==> config.mk <==
export PLATFORM = asap7
export DESIGN_NAME = serial_subtractor
export DESIGN_NICKNAME = d
export VERILOG_FILES = /design/src/rtl/serial_subtractor.sv
export SDC_FILE = /design/constraint.sdc
export NUM_CORES = 1
export LEC_CHECK = 0
export CAP_MARGIN = 20
export CORE_MARGIN = 3
export CORE_UTILIZATION = 54
export CORNER = BC
export CTS_CLUSTER_DIAMETER = 5
export DETAILED_ROUTE_END_ITERATION = 8
export DONT_BUFFER_PORTS = 1
export PLACE_DENSITY = 0.69
export SYNTH_ARGS = -nofsm -noshare
export SYNTH_HDL_FRONTEND = slang
export SYNTH_SLANG_ARGS = --single-unit
==> constraint.sdc <==
# times in ps, capacitances in fF
create_clock -name clk -period 260 [get_ports clk]
set_input_delay 13 -clock clk [delete_from_list [all_inputs] [get_ports clk]]
set_output_delay 13 -clock clk [all_outputs]
set_load 1 [all_outputs]
==> src/rtl/serial_subtractor.sv <==
// Bit-serial unsigned subtractor: A - B one bit per clock, LSB first, with a registered borrow.
// Optional macro SERIAL_SUB_SAT_EN clamps diff to 0 when the final borrow is set.
module serial_subtractor #(
  parameter  int WIDTH = 3,
  localparam int CNT_W = $clog2(WIDTH + 1)
) (
  input  logic             clk,
  input  logic             rst_n,
  input  logic             in_valid,
  output logic             in_ready,
  input  logic [WIDTH-1:0] a,
  input  logic [WIDTH-1:0] b,
  output logic             out_valid,
  input  logic             out_ready,
  output logic [WIDTH-1:0] diff,
  output logic             borrow_out,
  output logic             busy
);

  typedef enum logic [1:0] {
    S_IDLE = 2'd0,
    S_RUN  = 2'd1,
    S_DONE = 2'd2
  } state_t;

  state_t             r_state;
  state_t             w_state_nxt;
  logic [WIDTH-1:0]   r_a;
  logic [WIDTH-1:0]   r_b;
  logic               r_br;
  logic [CNT_W-1:0]   r_cnt;
  logic [WIDTH-1:0]   r_diff;
  logic               r_bor;

  logic               w_accept;
  logic               w_last;
  logic               w_d;
  logic               w_br_nxt;
  logic [WIDTH-1:0]   w_res_nxt;
  logic [WIDTH-1:0]   w_diff_fin;

  // Single full-subtractor cell on the current LSBs.
  assign w_d      = r_a[0] ^ r_b[0] ^ r_br;
  assign w_br_nxt = (~r_a[0] & r_b[0]) | (~(r_a[0] ^ r_b[0]) & r_br);

  // The minuend register doubles as the result register: each difference bit
  // enters at the MSB as the consumed minuend bit leaves at the LSB.
  assign w_res_nxt = {w_d, r_a[WIDTH-1:1]};

  assign w_accept = in_valid && (r_state == S_IDLE);
  assign w_last   = (r_state == S_RUN) && (r_cnt == CNT_W'(WIDTH - 1));

`ifdef SERIAL_SUB_SAT_EN
  assign w_diff_fin = w_br_nxt ? '0 : w_res_nxt;
`else
  assign w_diff_fin = w_res_nxt;
`endif

  always_ff @(posedge clk or negedge rst_n) begin
    if (!rst_n) begin
      r_state <= S_IDLE;
    end else begin
      r_state <= w_state_nxt;
    end
  end

  always_comb begin
    w_state_nxt = r_state;
    in_ready    = 1'b0;
    out_valid   = 1'b0;
    busy        = 1'b0;
    case (r_state)
      S_IDLE: begin
        in_ready = 1'b1;
        if (in_valid) begin
          w_state_nxt = S_RUN;
        end
      end
      S_RUN: begin
        busy = 1'b1;
        if (w_last) begin
          w_state_nxt = S_DONE;
        end
      end
      S_DONE: begin
        busy      = 1'b1;
        out_valid = 1'b1;
        if (out_ready) begin
          w_state_nxt = S_IDLE;
        end
      end
      default: begin
        w_state_nxt = S_IDLE;
      end
    endcase
  end

  always_ff @(posedge clk or negedge rst_n) begin
    if (!rst_n) begin
      r_a    <= '0;
      r_b    <= '0;
      r_br   <= 1'b0;
      r_cnt  <= '0;
      r_diff <= '0;
      r_bor  <= 1'b0;
    end else if (w_accept) begin
      r_a   <= a;
      r_b   <= b;
      r_br  <= 1'b0;
      r_cnt <= '0;
    end else if (r_state == S_RUN) begin
      r_a   <= w_res_nxt;
      r_b   <= r_b >> 1;
      r_br  <= w_br_nxt;
      r_cnt <= r_cnt + CNT_W'(1);
      // diff/borrow_out only change on entry to DONE and hold until the next one.
      if (w_last) begin
        r_diff <= w_diff_fin;
        r_bor  <= w_br_nxt;
      end
    end
  end

  assign diff       = r_diff;
  assign borrow_out = r_bor;

endmodule
==> asap7_excerpts/config.mk <==
# From asap7/config.mk (excerpt)
# The design's config.mk overrides what is set with ?=.
export DONT_USE_CELLS          = *x1p*_ASAP7* *xp*_ASAP7*
export DONT_USE_CELLS          += SDF* ICG*
export MIN_ROUTING_LAYER       ?= M2
export MIN_CLK_ROUTING_LAYER   ?= M4
export MAX_ROUTING_LAYER       ?= M7
==> asap7_excerpts/tech.lef <==
# From asap7/lef/asap7_tech_1x_201209.lef (excerpt)
LAYER M2
  TYPE ROUTING ;
  DIRECTION HORIZONTAL ;
  WIDTH 0.018 ;
  PITCH 0.045 0.036 ;
END M2
LAYER M3
  TYPE ROUTING ;
  DIRECTION VERTICAL ;
  PITCH 0.036 ;
  WIDTH 0.018 ;
END M3
LAYER M4
  TYPE ROUTING ;
  DIRECTION HORIZONTAL ;
  PITCH 0.048 ;
  WIDTH 0.024 ;
END M4
LAYER M5
  TYPE ROUTING ;
  DIRECTION VERTICAL ;
  PITCH 0.048 ;
  WIDTH 0.024 ;
END M5
LAYER M6
  TYPE ROUTING ;
  DIRECTION HORIZONTAL ;
  PITCH 0.064 ;
  WIDTH 0.032 ;
END M6
LAYER M7
  TYPE ROUTING ;
  DIRECTION VERTICAL ;
  PITCH 0.064 ;
  WIDTH 0.032 ;
  TYPE ROUTING ;
  DIRECTION VERTICAL ;
END M7
# From asap7/lef/asap7sc7p5t_28_R_1x_220121a.lef (excerpt)
SITE asap7sc7p5t
  CLASS CORE ;
  SIZE 0.054 BY 0.270 ;
END asap7sc7p5t
==> asap7_excerpts/setRC.tcl <==
# From asap7/setRC.tcl (excerpt)
# Resistance in kohm and capacitance in fF, per um of wire. Final timing uses extracted values instead.
set_layer_rc -layer M2 -resistance 4.62311E-02 -capacitance 1.84542E-01
set_layer_rc -layer M3 -resistance 3.63251E-02 -capacitance 1.53955E-01
set_layer_rc -layer M4 -resistance 2.03083E-02 -capacitance 1.89434E-01
set_layer_rc -layer M5 -resistance 1.93005E-02 -capacitance 1.71593E-01
set_layer_rc -layer M6 -resistance 1.18619E-02 -capacitance 1.76146E-01
set_layer_rc -layer M7 -resistance 1.25311E-02 -capacitance 1.47030E-01
set_wire_rc -signal -resistance 3.23151E-02 -capacitance 1.73323E-01
set_wire_rc -clock -resistance 5.13971E-02 -capacitance 1.44549E-01
==> asap7_excerpts/cells.lib <==
/* An excerpt, not the whole library; the values are those that the flow read. It holds, for a
   selection of cell families, the type with the most instances after synthesis of the first run.
   Some cells of the worst setup path after layout of the first run are included. Delay tables are
   given for some arcs of that path, cut to the rows and columns near its slews and loads. The other
   tables are samples, cut to their first index points. Units and nominal conditions, the same in
   each file, are given once. Other cells, attributes and tables are omitted. */
/* asap7/lib/NLDM/asap7sc7p5t_AO_RVT_FF_nldm_211120.lib.gz */
library (asap7sc7p5t_AO_RVT_FF_nldm_211120) {
  delay_model : table_lookup;
  capacitive_load_unit (1,ff);
  leakage_power_unit : "1pW";
  time_unit : "1ps";
  voltage_unit : "1V";
  nom_temperature : 0;
  nom_voltage : 0.77;
  operating_conditions (PVT_0P77V_0C) {
    process : 1;
    temperature : 0;
    voltage : 0.77;
  }
  power_lut_template (power_template_7x7_x1) {
    variable_1 : input_transition_time;
    variable_2 : total_output_net_capacitance;
  }
  cell (AOI221x1_ASAP7_75t_R) {
    area : 0.20412;
    leakage_power () {
      value : 61.2019;
    }
    pin (Y) {
      direction : output;
      function : "(!A1 * !B1 * !C) + (!A1 * !B2 * !C) + (!A2 * !B1 * !C) + (!A2 * !B2 * !C)";
      internal_power () {
        related_pin : "C";
        when : "(!A1 * !A2 * !B1 * !B2)";
        rise_power (power_template_7x7_x1) {
          index_1 ("5, 10");
          index_2 ("0.72, 1.44, 2.88");
          values ( \
            "0.271963, 0.275277, 0.278144", \
            "0.265318, 0.268745, 0.270345" \
          );
        }
      }
    }
    pin (A1) {
      direction : input;
      capacitance : 0.975663;
    }
    pin (A2) {
      direction : input;
      capacitance : 0.929709;
    }
    pin (B1) {
      direction : input;
      capacitance : 0.978058;
    }
    pin (B2) {
      direction : input;
      capacitance : 0.937198;
    }
    pin (C) {
      direction : input;
      capacitance : 0.953341;
    }
  }
}
/* asap7/lib/NLDM/asap7sc7p5t_INVBUF_RVT_FF_nldm_220122.lib.gz */
library (asap7sc7p5t_INVBUF_RVT_FF_nldm_211120) {
  cell (INVx1_ASAP7_75t_R) {
    area : 0.04374;
    leakage_power () {
      value : 32.6162;
    }
    pin (Y) {
      direction : output;
      function : "!A";
    }
    pin (A) {
      direction : input;
      capacitance : 0.683716;
    }
  }
}
/* asap7/lib/NLDM/asap7sc7p5t_SIMPLE_RVT_FF_nldm_211120.lib.gz */
library (asap7sc7p5t_SIMPLE_RVT_FF_nldm_250407) {
  lu_table_template (delay_template_7x7) {
    variable_1 : input_net_transition;
    variable_2 : total_output_net_capacitance;
  }
  cell (AND2x2_ASAP7_75t_R) {
    area : 0.08748;
    pin (Y) {
      direction : output;
      function : "(A * B)";
      timing () {
        related_pin : "A";
        timing_sense : positive_unate;
        timing_type : combinational;
        cell_fall (delay_template_7x7) {
          index_1 ("40, 80");
          index_2 ("5.76, 11.52");
          values ( \
            "31.3662, 38.4146", \
            "39.1746, 46.3279" \
          );
        }
      }
    }
    pin (A) {
      direction : input;
      capacitance : 0.565527;
    }
    pin (B) {
      direction : input;
      capacitance : 0.577011;
    }
  }
  cell (AND3x1_ASAP7_75t_R) {
    area : 0.08748;
    cell_leakage_power : 64.4823;
    leakage_power () {
      value : 64.4823;
    }
    pin (Y) {
      direction : output;
      function : "(A * B * C)";
    }
    pin (A) {
      direction : input;
      capacitance : 0.653322;
    }
    pin (B) {
      direction : input;
      capacitance : 0.612447;
    }
    pin (C) {
      direction : input;
      capacitance : 0.645417;
    }
  }
  cell (OR2x2_ASAP7_75t_R) {
    area : 0.08748;
    pin (Y) {
      direction : output;
      function : "(A) + (B)";
      timing () {
        related_pin : "B";
        timing_sense : positive_unate;
        timing_type : combinational;
        cell_fall (delay_template_7x7) {
          index_1 ("20, 40");
          index_2 ("1.44, 2.88");
          values ( \
            "20.7449, 23.1828", \
            "25.3558, 27.8826" \
          );
        }
      }
    }
    pin (A) {
      direction : input;
      capacitance : 0.574119;
    }
    pin (B) {
      direction : input;
      capacitance : 0.572042;
    }
  }
}
/* asap7/lib/NLDM/asap7sc7p5t_SEQ_RVT_FF_nldm_220123.lib */
library (asap7sc7p5t_SEQ_RVT_FF_nldm_220123) {
  lu_table_template (delay_template_7x7) {
    variable_1 : input_net_transition;
    variable_2 : total_output_net_capacitance;
  }
  power_lut_template (passive_power_template_7x1) {
    variable_1 : input_transition_time;
  }
  cell (DFFASRHQNx1_ASAP7_75t_R) {
    area : 0.37908;
    leakage_power () {
      value : 190.671;
    }
    pin (QN) {
      direction : output;
      function : "IQN";
      timing () {
        related_pin : "CLK";
        timing_sense : non_unate;
        timing_type : rising_edge;
        cell_fall (delay_template_7x7) {
          index_1 ("10, 20, 40");
          index_2 ("5.76, 11.52");
          values ( \
            "57.9249, 73.4601", \
            "60.73, 76.2625", \
            "64.8754, 80.4174" \
          );
        }
      }
    }
    pin (CLK) {
      direction : input;
      capacitance : 0.503152;
      internal_power () {
        when : "(!D * !RESETN * !SETN * !QN)";
        rise_power (passive_power_template_7x1) {
          index_1 ("5, 10");
          values ( \
            "0.3345, 0.32966" \
          );
        }
      }
    }
    pin (D) {
      direction : input;
      capacitance : 0.623429;
    }
    pin (RESETN) {
      direction : input;
      capacitance : 0.802909;
    }
    pin (SETN) {
      direction : input;
      capacitance : 1.16446;
    }
    ff (IQN,IQNN) {
      clear : "!SETN";
      clocked_on : "CLK";
      next_state : "!D";
      preset : "!RESETN";
    }
  }
}
# After elaboration in Yosys (flattened, before gate mapping)
# Cells that the tools add are included.
[totals] word_cells=44 register_bits=15 out_inout_bits=7 inputBits=10
[op_classes] n_eq_ne=6 reduce_logical=7 mux=15 n_bitwise=8 addsub=1
[op_table] op="$mux W3" count=4
[op_table] op="$mux W2" count=5
[op_table] op="$ne A2 B2 Y1 const B" count=3
[op_table] op="$pmux W2 S3" count=1
[op_table] op="$reduce_and A3 Y1" count=2
[op_table] op="$mux W1" count=5
[op_table] op="$eq A2 B2 Y1 const B" count=2
[op_table] op="$not A1 Y1" count=3
[op_table] op="$add A2 B1 Y2 const B" count=1
[op_table] op="$and A1 B1 Y1" count=2
[op_table] op="$eq A2 B1 Y1 const B" count=1
[op_table] op="$logic_and A1 B1 Y1" count=2
[op_table] op="$logic_not A2 Y1" count=1
[op_table] op="$reduce_bool A2 Y1" count=1
[op_table] op="$reduce_or A2 Y1" count=1
[op_table] op="$xor A1 B1 Y1" count=2
[op_table] op="$or A1 B1 Y1" count=1

# Depth between registers and ports, before layout
# Gate-level depths: netlist of the first run.
[logic_depth] word_depth=6 depth_mapped=4 mapped_depth_nobuf=4

# Least setup slack after synthesis of the first run
# No wires, ideal clock.
[synth_timing] path_type="register to register" startpoint="reg r_b[0]" endpoint="reg r_diff[2] (netlist: diff[2])" setup_ps=14.8 path_stages_with_launch=5 t_arrival_ps=131.8 path_buffers=0 slack_ps=113.4 period_less_slack_ps=146.6 path_cell_list="DFFASRHQNx1 > INVx1 > FAx1 > AND5x1 > AO21x1"
[synth_between] elab_chain_len=2
[synth_lines] item="from (decl)" line_no="29" text="logic [WIDTH-1:0] r_b;"
[synth_lines] item="from (signal assigned)" line_no="113" text="r_b <= r_b >> 1;"
[synth_lines] item="$xor A1 B1 Y1 (2 in a row)" line_no="43" text="assign w_d = r_a[0] ^ r_b[0] ^ r_br;"
[synth_lines] item="named net w_d" line_no="37" text="logic w_d;"
[synth_lines] item="to (signal assigned)" line_no="118" text="r_diff <= w_diff_fin;"
[synth_lines] item="to (decl)" line_no="32" text="logic [WIDTH-1:0] r_diff;"
# The timed path passes the listed nets, and every way through them passes these cells.
# A chain may end at the register's enable or synchronous reset.

# Worst setup path in the final report of the first run
[layout_timing] startpoint="reg r_state[1]" endpoint="out busy"
[layout_between] elab_chain_len=3 elab_cells_between_ends=4 cone_classes="eq/ne: 2; mux: 1; reduce/logical: 1"
[layout_lines] item="from (decl)" line_no="26" text="state_t r_state;"
[layout_lines] item="from (signal assigned)" line_no="63" text="r_state <= w_state_nxt;"
[layout_lines] item="$eq A2 B1 Y1 / $eq A2 B2 Y1 (equally long branches)" line_no="72" text="case (r_state)"
[layout_lines] item="$reduce_or A2 Y1 (no line) *"
[layout_lines] item="$mux W1 *" line_no="72"
[layout_lines] item="to (decl)" line_no="17" text="output logic busy"
# Every way passes the cells marked *; elsewhere a longest branch is shown, timed or not.

# The excerpt's cells in the synthesized netlist of the first run
[synth_cell_usage] cell="INVx1" count=17 total_area_um2=0.744
[synth_cell_usage] cell="DFFASRHQNx1" count=15 total_area_um2=5.686
[synth_cell_usage] cell="AND3x1" count=7 total_area_um2=0.612
[synth_cell_usage] cell="AOI221x1" count=4 total_area_um2=0.816
[synth_cell_usage] cell="AND2x2" count=3 total_area_um2=0.262
[synth_cell_usage] cell="OR2x2" count=1 total_area_um2=0.087
[synth_cell_usage] cell="other types (14)" count=23 total_area_um2=2.654
[synth_cell_usage] cell="total" count=70 total_area_um2=10.862

# Slew, load and delay along the final worst setup path of the first run
# With extracted wires. A load is pins plus wire; the timer also models wire resistance, so a delay can differ from the table's value at that load.
[layout_path_start] path_type="register to output" launch_clk_at_ps=31.8
[layout_path_arcs] cell="DFFASRHQNx1" arc="CLK to QN" edges="rise to fall" wire_delay_in_ps=0.0 in_slew_ps=20.1 fanout=11 load_fF=8.84 arc_delay_ps=68.5 out_arrival_ps=100.2
[layout_path_arcs] cell="AND2x2" arc="A to Y" edges="fall to fall" wire_delay_in_ps=1.1 in_slew_ps=58.2 fanout=7 load_fF=6.75 arc_delay_ps=35.7 out_arrival_ps=137.0
[layout_path_arcs] cell="OR2x2" arc="B to Y" edges="fall to fall" wire_delay_in_ps=1.0 in_slew_ps=22.4 fanout=1 load_fF=1.34 arc_delay_ps=21.1 out_arrival_ps=159.1
[layout_path_end] t_arrival_ps=159.3 required_ps=247.0 slack_ps=87.7

==> results of run 1 <==
layout by cell type (no fill, tap or decap), types with 3 or more instances in the layout:
cell / count
AND5x1: 4
AND3x1: 7
TIEHIx1: 15
INVx1: 17
AO32x1: 3
AOI221x1: 4
BUFx2: 15
AOI21x1: 3
AO21x1: 3
DFFASRHQNx1: 15
AND2x2: 3
power by group:
group	switching, W	total (W)	internal (W)
combinational	0.000108	0.000201	0.0000930
sequential	0.0000483	0.000199	0.000151
clock	0.0000294	0.0000709	0.0000415
total	0.000185	0.000471	0.000285
stage by stage:
step	total power, W	setup slack [ps]
3_5_place_dp	0.0003967	105.8
4_1_cts	0.0004728	88.21
5_1_grt	0.0004883	82.29
6_report	0.0004707	87.67
3_3_place_gp	0.0003930	111.2
2_1_floorplan	0.0003774	113.4
layer usage:
metal	vias up	share of wire [%]	GRT usage (%)
M1	284	-	-
M2	422	33	5.002
M3	47	46	4.638
M4	14	11	1.597
M5	0	9.6	1.683
M6	0	0	0
M7	-	0	0
cell families (layout without fill, tap and decap cells):
logic type                 after synthesis  count (layout)  synth area share [%]
other                                    1              15                0.4027
adders and majority gates                1               1                 1.879
DFF                                     15              15                 52.35
AOI/OAI and AO/OA                       16              16                 20.13
and+or+nand+nor                         18              18                 16.24
buffers and inverters                   19              34                 8.993
critical path: cells and delay by family, from the launching register on:
family / cells / cell delay (ps)
AND/OR/NAND/NOR: 2 / 57
flip-flops: 1 / 68
timing repair:
action / CTS / global route
hold buffers: 12 / 0
hold endpoints to repair: 21 / 0
setup buffers: 0 / 0
registers in the layout, summed over array words and instances, names as in the netlist:
name / flops
borrow_out: 1
diff: 3
r_a: 3
r_b: 3
r_br: 1
r_cnt: 2
r_state: 2
cell type report:
| type | count | area (um2) |
|---|---|---|
| Fill cell | 80 | 4.403 |
| Tap cell | 30 | 0.8748 |
| Clock buffer | 4 | 0.4520 |
| Sequential cell | 15 | 5.686 |
| Multi-Input combinational cell | 35 | 4.155 |
| Timing Repair Buffer | 12 | 0.8748 |
| Inverter | 18 | 0.8311 |
| Tie cell | 15 | 0.6561 |
worst max path at each step:
stage / start / endpoint / slack [ps] / depth (start not counted)
detailed placement: r_b[0] / diff[2] / 106 / 4
finish: r_state[1] / busy / 88 / 2
floorplan: r_b[0] / diff[2] / 113 / 4
global route: r_state[1] / busy / 82 / 2
CTS: r_state[1] / busy / 88 / 2
global placement: r_state[0] / r_cnt[1] / 111 / 3
cell usage after synthesis (all sizes together):
library cell	count
INV	18
DFFASRHQN	15
AND3	7
AND2	4
AND5	4
AOI221	4
AO21	3
AO32	3
AOI21	3
AO221	1
AO22	1
BUF	1
FA	1
NOR2	1
OAI21	1
OR2	1
OR4	1
TIEHI	1
==> flow_metrics.env, run 1 <==
export IMPL_status="finished clean"
export IMPL_cts_buffers=3
export IMPL_ys_top_cells_by_area="DFFASRHQNx1, AOI221x1, INVx1"
export IMPL_portBuffers=0
export IMPL_route_detailed_drc=0
export IMPL_crit_arrival_ps=159
export IMPL_r2r_start="r_state[0]"
export IMPL_rows=15
export IMPL_wl_m4_um=24
export IMPL_grt_max_degree=16
export IMPL_maxCapViolCount=0
export IMPL_dieArea_um2=109.9
export IMPL_hold_path_class="input port to register"
export IMPL_clkSinkCount=15
export IMPL_synth_seq_cells=15
export IMPL_grt_usage_pct=2.610
export IMPL_syn_inst=70
export IMPL_worst_pin_slew_ps=63.90
export IMPL_path_cells="AND2x2 -> OR2x2"
export IMPL_placed_area_um2=12.20
export IMPL_hold_viol=0
export IMPL_cpPeakStageDelay_ps=68
export IMPL_vdd_drop_max_uv=9299
export IMPL_dp_hpwl_um=175.7
export IMPL_cts_root_buf="BUFx2"
export IMPL_setup_viol=0
export IMPL_wl_per_cell_um=1.767
export IMPL_post_route_period_util_pct=66.28
export IMPL_worst_setup_path_end_kind="primary output"
export IMPL_crit_type="register to primary output"
export IMPL_cts_resized=0
export IMPL_vias=767
export IMPL_grt_pass1_wl_um=363
export IMPL_route_m3_wl_um=105
export IMPL_yosysUniqueCellTypes=20
export IMPL_cp_slowest_cell="DFFASRHQNx1"
export IMPL_synth_warnings=1
export IMPL_ff2ff_path_depth=4
export IMPL_setup_tns_ps=0
export IMPL_grt_pass1_vias=762
export IMPL_clk_pin_slew_ps=21
export IMPL_start_util_pct=60.57
export IMPL_synth_avg_cell_area_um2=0.1552
export IMPL_drt_initial_drc_count=21
export IMPL_start_kind="register"
export IMPL_cts_tree="built"
export IMPL_synth_top_area_cell="DFFASRHQNx1"
export IMPL_m2Wirelength_um=75
export IMPL_die_height_um=10.48
export IMPL_ant_nets=0
export IMPL_dr_pass1_iters=2
export IMPL_die_w_um=10.48
export IMPL_finalNetCount=111
export IMPL_utilization_pct=75.45
export IMPL_grt_ovfl_total=0
export IMPL_rsz0062_at_grt="no"
export IMPL_holdPathEnd="r_a[2]"
export IMPL_hp_start="a[2]"
export IMPL_power_density_mw_per_mm2=34790
export IMPL_fin_cells=129
export IMPL_drive_gt1_share_pct=23.23
export IMPL_ys_seq_area_share_pct=52.35
export IMPL_cp_required_ps=247
export IMPL_r2r_end="r_b[2]"
export IMPL_htreeDepth=1
export IMPL_syn_to_final_growth_pct=24.56
export IMPL_synth_area_um2=10.86
export IMPL_synth_top_area_share_pct=52.35
export IMPL_routed_wl_um=228
export IMPL_r2r_slack_ps=99
export IMPL_skew_ps=2.289
export IMPL_clk_latency_ps=32
export IMPL_dp_cells=113
export IMPL_crit_fanout=11
export IMPL_clock_path_buffers=2
export IMPL_period_minus_slack_ps=172.3
export IMPL_antenna_cells=0
export IMPL_clock_fmax_mhz=5803
export IMPL_gp_congestion=0.4894
export IMPL_holdWs_ps=3.048
export IMPL_slew_headroom_pct=80.03
export IMPL_hold_path_depth=3
export IMPL_slew_violations=0
export IMPL_fin_area_um2=13.53
export IMPL_p_leak_nw=5.439
export IMPL_viasPerCell=5.946
export IMPL_ios=17
export IMPL_core_um2=17.93
Power figures use the tool's default switching activity.
==> run 2: changes to the inputs <==
--- a/config.mk
+++ b/config.mk
@@ -5,7 +5,9 @@
 export SDC_FILE = /design/constraint.sdc
 export NUM_CORES = 1
 export LEC_CHECK = 0
+export ABC_AREA = 1
 export CAP_MARGIN = 20
+export CORE_ASPECT_RATIO = 1.4
 export CORE_MARGIN = 3
 export CORE_UTILIZATION = 54
 export CORNER = BC
==> constraint.sdc (replaced) <==
# times in ps, capacitances in fF
create_clock -name clk -period 164 [get_ports clk]
set_input_delay 8.2 -clock clk [delete_from_list [all_inputs] [get_ports clk]]
set_output_delay 8.2 -clock clk [all_outputs]
set_load 1 [all_outputs]
==> run 2 against run 1 <==
Compared with the run above: the flow now finishes with violations (hold timing); clock power is 58% higher; power is 95% higher; die area is 9.4% higher; first-iteration DRC count is 14% lower; highest routed layer unchanged.
==> flow_metrics.env, run 2 <==
export IMPL_synth_common_cells="NAND2x1, DFFASRHQNx1, INVx1"
export IMPL_dr_pass1_iters=2
export IMPL_hold_path_depth=4
export IMPL_hold_viol=1
export IMPL_synth_most_common_cell="NAND2x1"
export IMPL_p_leak_nw=8.411
export IMPL_layout_commonest_cell="BUFx2"
export IMPL_async_flop_share_pct=100.0
export IMPL_ios=17
export IMPL_clkSinkCount=15
export IMPL_switching_share_pct=45.35
export IMPL_power_density_mw_per_mm2=52420
export IMPL_cp_required_ps=185
export IMPL_synth_seq_cells=15
export IMPL_power_switching_w=0.0004152
export IMPL_clk_pin_slew_ps=21
export IMPL_clock_path_buffers=2
export IMPL_grt_ovfl_total=0
export IMPL_drt_initial_drc_count=18
export IMPL_routed_wl_um=248
export IMPL_synth_avg_cell_area_um2=0.1458
export IMPL_utilization_pct=78.82
export IMPL_route_detailed_drc=0
export IMPL_seqPwrFrac_pct=29.8
export IMPL_finalNetCount=148
export IMPL_drive_gt1_share_pct=34.56
export IMPL_ff2ff_path_depth=5
export IMPL_layout_common_cells="BUFx2, NAND2x1, DFFASRHQNx1, TIEHIx1, INVx1"
export IMPL_rsz0062_at_grt="yes"
export IMPL_synth_area_um2=13.12
export IMPL_ys_seq_area_share_pct=43.33
export IMPL_vdd_drop_max_uv=18970
export IMPL_hp_start="a[1]"
export IMPL_synthSimpleGateAreaFrac_pct=36.33
export IMPL_status="complete, but fails checks"
export IMPL_synth_warnings=1
export IMPL_period_minus_slack_ps=160.9
export IMPL_ant_nets=0
export IMPL_p_comb_share_pct=57.9
export IMPL_core_um2=22.16
export IMPL_r2r_end="borrow_out"
export IMPL_ys_top_cells_by_area="DFFASRHQNx1, NAND2x1, NAND3x1"
export IMPL_wl_per_cell_um=1.409
export IMPL_dp_hpwl_um=195.3
export IMPL_holdWs_ps=-0.3770
export IMPL_synth_top_area_cell="DFFASRHQNx1"
export IMPL_synth_adder_area_share_pct=1.556
export IMPL_synthXorXnorAreaFrac_pct=1.222
export IMPL_r2r_slack_ps=3
export IMPL_setup_viol=0
export IMPL_synth_top_area_share_pct=43.33
export IMPL_pwr_share_clk_pct=12.2
export IMPL_cts_root_buf="BUFx2"
export IMPL_syn_inst=90
export IMPL_synth_compound_area_share_pct=8.000
export IMPL_grt_max_degree=16
export IMPL_yosysUniqueCellTypes=18
export IMPL_vias=837
export IMPL_start_util_pct=59.21
export IMPL_portBuffers=0
export IMPL_start_kind="register"
export IMPL_slew_headroom_pct=77.87
export IMPL_internal_power_w=0.0005003
export IMPL_cts_buffers=3
export IMPL_slew_violations=0
export IMPL_worst_setup_path_end_kind="register"
export IMPL_post_route_period_util_pct=98.08
export IMPL_synthFlopType="DFFASRHQNx1"
export IMPL_clk_latency_ps=32
export IMPL_dieArea_um2=120.3
export IMPL_gp_congestion=0.5018
export IMPL_crit_arrival_ps=182
export IMPL_hold_path_class="input port to register"
export IMPL_viasPerCell=4.756
export IMPL_crit_fanout=6
export IMPL_crit_type="register to register"
export IMPL_maxCapViolCount=0
export IMPL_fillerInstances=106
export IMPL_grt_usage_pct=2.604
export IMPL_synth_comb_area_leader="simple AND/OR/NAND/NOR gates"
export IMPL_holdPathEnd="r_a[1]"
export IMPL_cts_tree="built"
export IMPL_die_w_um=10.17
export IMPL_skew_ps=2.537
export IMPL_rows=20
export IMPL_grt_pass1_vias=821
export IMPL_r2r_start="r_state[1]"
export IMPL_grt_pass1_wl_um=385
export IMPL_antenna_cells=0
export IMPL_syn_to_final_growth_pct=33.11
export IMPL_htreeDepth=1
export IMPL_clock_fmax_mhz=6217
export IMPL_worst_pin_slew_ps=70.82
export IMPL_violations="hold timing"
export IMPL_die_height_um=11.83
-- run 2: critical path, cell delays in order (launching register included) --
cell,delay (ps)
DFFASRHQNx1,72
INVx5,16
NOR2x2,19
NAND2x2,20
NAND2x1,13
NAND2x2,8
-- run 2: how the worst max path moves through the flow --
stage | cells past startpoint | endpoint | startpoint
floorplan | 4 | r_a[2] | r_b[0]
global placement | 5 | borrow_out | r_state[1]
detailed placement | 5 | borrow_out | r_state[1]
CTS | 2 | busy | r_state[1]
global route | 5 | borrow_out | r_state[1]
finish | 5 | borrow_out | r_state[1]
-- run 2: logic make-up after synthesis --
logic type	Yosys count
compound gates	9
flops	15
fa+ha+maj	1
other cells	1
buf+inv	20
xor+xnor	1
simple gates	43
-- run 2: cell type report --
type	count	area, um2	area share [%]
tie cells	15	0.6561	3.756
inverters	18	0.9331	5.342
flip-flops and latches	15	5.686	32.55
well taps	40	1.166	6.678
clock buffers	4	0.4520	2.588
repair buffers	30	2.333	13.36
multi-input cells	54	6.240	35.73
-- run 2: metrics by stage --
stage | TNS [ps] | instance area (um2) | instances | total power [W] | setup WS [ps]
after CTS | 0 | 17.15 | 174 | 0.0008871 | 1.012
after global routing | -3.778 | 17.47 | 176 | 0.0009517 | -1.499
after global placement | 0 | 14.87 | 145 | 0.0007352 | 11.14
final | 0 | 17.47 | 176 | 0.0009156 | 3.144
after floorplan | 0 | 13.73 | 104 | 0.0007018 | 23.49
after detailed placement | 0 | 14.87 | 145 | 0.0007392 | 8.258
-- run 2: power groups by stage --
stage	Sequential, W	Combinational, W	Clock (W)
6_report	0.000273	0.000531	0.000112
3_3_place_gp	0.000275	0.000460	0
5_1_grt	0.000277	0.000558	0.000117
3_5_place_dp	0.000276	0.000463	0
4_1_cts	0.000272	0.000503	0.000112
2_1_floorplan	0.000259	0.000443	0
-- run 2: layer usage --
metal | share of wire (%) | routed length (um) | track usage [%] | vias up
M4 | 17 | 42 | 2.291 | 7
M7 | 0 | 0 | 0 | -
M6 | 0 | 0 | 0 | 0
M2 | 32 | 79 | 4.477 | 447
M1 | - | - | - | 343
M3 | 48 | 119 | 5.090 | 40
M5 | 2.4 | 6 | 0.9821 | 0
-- run 2: timing repair --
action	4_1_cts	5_1_grt
hold buffers	25	0
setup endpoints to repair	0	2
gates resized for setup	0	2
setup buffers	0	3
endpoints found under the hold margin	26	0
==> run 3: changes to the inputs <==
--- a/config.mk
+++ b/config.mk
@@ -5,9 +5,7 @@
 export SDC_FILE = /design/constraint.sdc
 export NUM_CORES = 1
 export LEC_CHECK = 0
-export ABC_AREA = 1
 export CAP_MARGIN = 20
-export CORE_ASPECT_RATIO = 1.4
 export CORE_MARGIN = 3
 export CORE_UTILIZATION = 54
 export CORNER = BC
==> constraint.sdc (replaced) <==
# times in ps, capacitances in fF
create_clock -name clk -period 199 [get_ports clk]
set_input_delay 9.95 -clock clk [delete_from_list [all_inputs] [get_ports clk]]
set_output_delay 9.95 -clock clk [all_outputs]
set_load 1 [all_outputs]
==> run 3 against run 2 <==
Compared with the run above: the flow now finishes without violations; non-clock buffer count shrank 18; flip-flop and latch count did not move; sequential share of layout area rose by 10 points.
==> flow_metrics.env, run 3 (synthesis results as in run 1) <==
export IMPL_clock_fmax_mhz=5950
export IMPL_r2r_slack_ps=38
export IMPL_cts_setup_buffers=0
export IMPL_rows=15
export IMPL_ios=17
export IMPL_clk_pin_slew_ps=20
export IMPL_wl_per_cell_um=1.729
export IMPL_r2r_end="r_b[2]"
export IMPL_hold_viol=0
export IMPL_clkSinkCount=15
export IMPL_placed_area_um2=12.20
export IMPL_htreeDepth=1
export IMPL_finalNetCount=111
export IMPL_period_minus_slack_ps=168.1
export IMPL_power_density_mw_per_mm2=43870
export IMPL_crit_fanout=11
export IMPL_cpPeakStageDelay_ps=68
export IMPL_cp_required_ps=189
export IMPL_grt_pass1_vias=721
export IMPL_slew_headroom_pct=79.99
export IMPL_syn_to_final_growth_pct=23.09
export IMPL_grt_max_degree=16
export IMPL_m2Wirelength_um=64
export IMPL_drive_gt1_share_pct=23.23
export IMPL_worst_setup_path_end_kind="primary output"
export IMPL_drt_initial_drc_count=13
export IMPL_viasPerCell=6.124
export IMPL_core_um2=17.93
export IMPL_report_power_total_w=0.0005866
export IMPL_r2r_start="r_state[0]"
export IMPL_worst_pin_slew_ps=64.03
export IMPL_setup_viol=0
export IMPL_hold_path_class="input port to register"
export IMPL_rsz0062_at_grt="no"
export IMPL_ant_nets=0
export IMPL_dp_hpwl_um=175.1
export IMPL_layout_common_cells="INVx1, BUFx2, DFFASRHQNx1, TIEHIx1, AND3x1"
export IMPL_start_kind="register"
export IMPL_start_util_pct=60.57
export IMPL_crit_arrival_ps=158
export IMPL_utilization_pct=74.55
export IMPL_die_height_um=10.48
export IMPL_vdd_drop_max_uv=12370
export IMPL_route_m3_wl_um=105
export IMPL_status="finished clean"
export IMPL_holdWs_ps=0.5146
export IMPL_fin_area_um2=13.37
export IMPL_maxCapViolCount=0
export IMPL_portBuffers=0
export IMPL_clk_latency_ps=32
export IMPL_grt_ovfl_total=0
export IMPL_cp_slowest_cell="DFFASRHQNx1"
export IMPL_cts_tree="built"
export IMPL_antenna_cells=0
export IMPL_startpoint="r_state[1]"
export IMPL_grt_pass1_wl_um=357
export IMPL_post_route_period_util_pct=84.46
export IMPL_die_w_um=10.48
export IMPL_timing_critical_path_to="busy"
export IMPL_vias=790
export IMPL_path_cells="AND2x2 -> OR2x2"
export IMPL_skew_ps=2.375
export IMPL_dr_pass1_iters=3
export IMPL_dieArea_um2=109.9
export IMPL_clock_path_buffers=2
export IMPL_routed_wl_um=223
export IMPL_layout_commonest_cell="INVx1"
export IMPL_grt_usage_pct=2.579
export IMPL_route_detailed_drc=0
export IMPL_gp_congestion=0.4894
export IMPL_ff2ff_path_depth=4
export IMPL_slew_violations=0
export IMPL_crit_type="register to primary output"
export IMPL_hold_path_depth=3
export IMPL_setup_tns_ps=0
export IMPL_cts_root_buf="BUFx2"
export IMPL_wl_m4_um=34
export IMPL_p_leak_nw=5.254
export IMPL_cts_buffers=3
[run 3: changes by cell type in the layout (fill, tap and decap cells not counted), moves of 5 or more]
cell,previous run,this run
BUFx2,27,16
AND3x1,0,7
NAND3x1,5,0
BUFx3,5,0
NAND2x1,22,0
[run 3: how the worst min path moves through the flow]
stage / start / to / slack, ps
5_1_grt: in_valid / r_a[2] / 0.9
3_5_place_dp: rst_n / borrow_out / -6
4_1_cts: in_valid / r_a[2] / 0.5
6_report: a[2] / r_a[2] / 0.5
3_3_place_gp: rst_n / borrow_out / -6
2_1_floorplan: rst_n / borrow_out / -7
[run 3: through the flow]
stage                     worst slack, ps  cells
after floorplan                     52.45     84
after global placement              50.18    113
after detailed placement            45.26    113
after CTS                           31.52    129
after global routing                25.82    129
final                               30.93    129
[run 3: report_power, final]
group          total (W)  switching [W]  internal, W  leakage, nW
clock          0.0000629      0.0000361    0.0000268        0.174
combinational   0.000263       0.000142     0.000122         3.34
sequential      0.000260      0.0000633     0.000197         1.74
[run 3: area by class of cell]
type / count / area [um2]
sequential: 15 / 5.686
fill: 79 / 4.564
multi-input combinational: 35 / 4.155
timing repair buffer: 12 / 0.8748
tap: 30 / 0.8748
inverter: 18 / 0.8311
tie: 15 / 0.6561
clock buffer: 4 / 0.2916
[run 3: what timing repair did]
action / 4_1_cts / 5_1_grt
hold buffers: 12 / 0
endpoints found under the hold margin: 21 / 0
gates resized for setup: 0 / 0
[run 3: worst max-delay path: cells and delay by family, from the launching register on]
family | cells | cell delay, ps
flip-flops | 1 | 68
AND/OR/NAND/NOR | 2 | 56
[run 3: metal layers]
metal  global-route usage [%]  up-vias  part of all wire [%]
M4                      1.742       16                    15
M2                      4.469      420                    29
M1                          -      284                     -
M5                      1.536        2                   8.1
M3                      4.967       68                    47
M6                          0        0                     0
M7                          0        -                     0
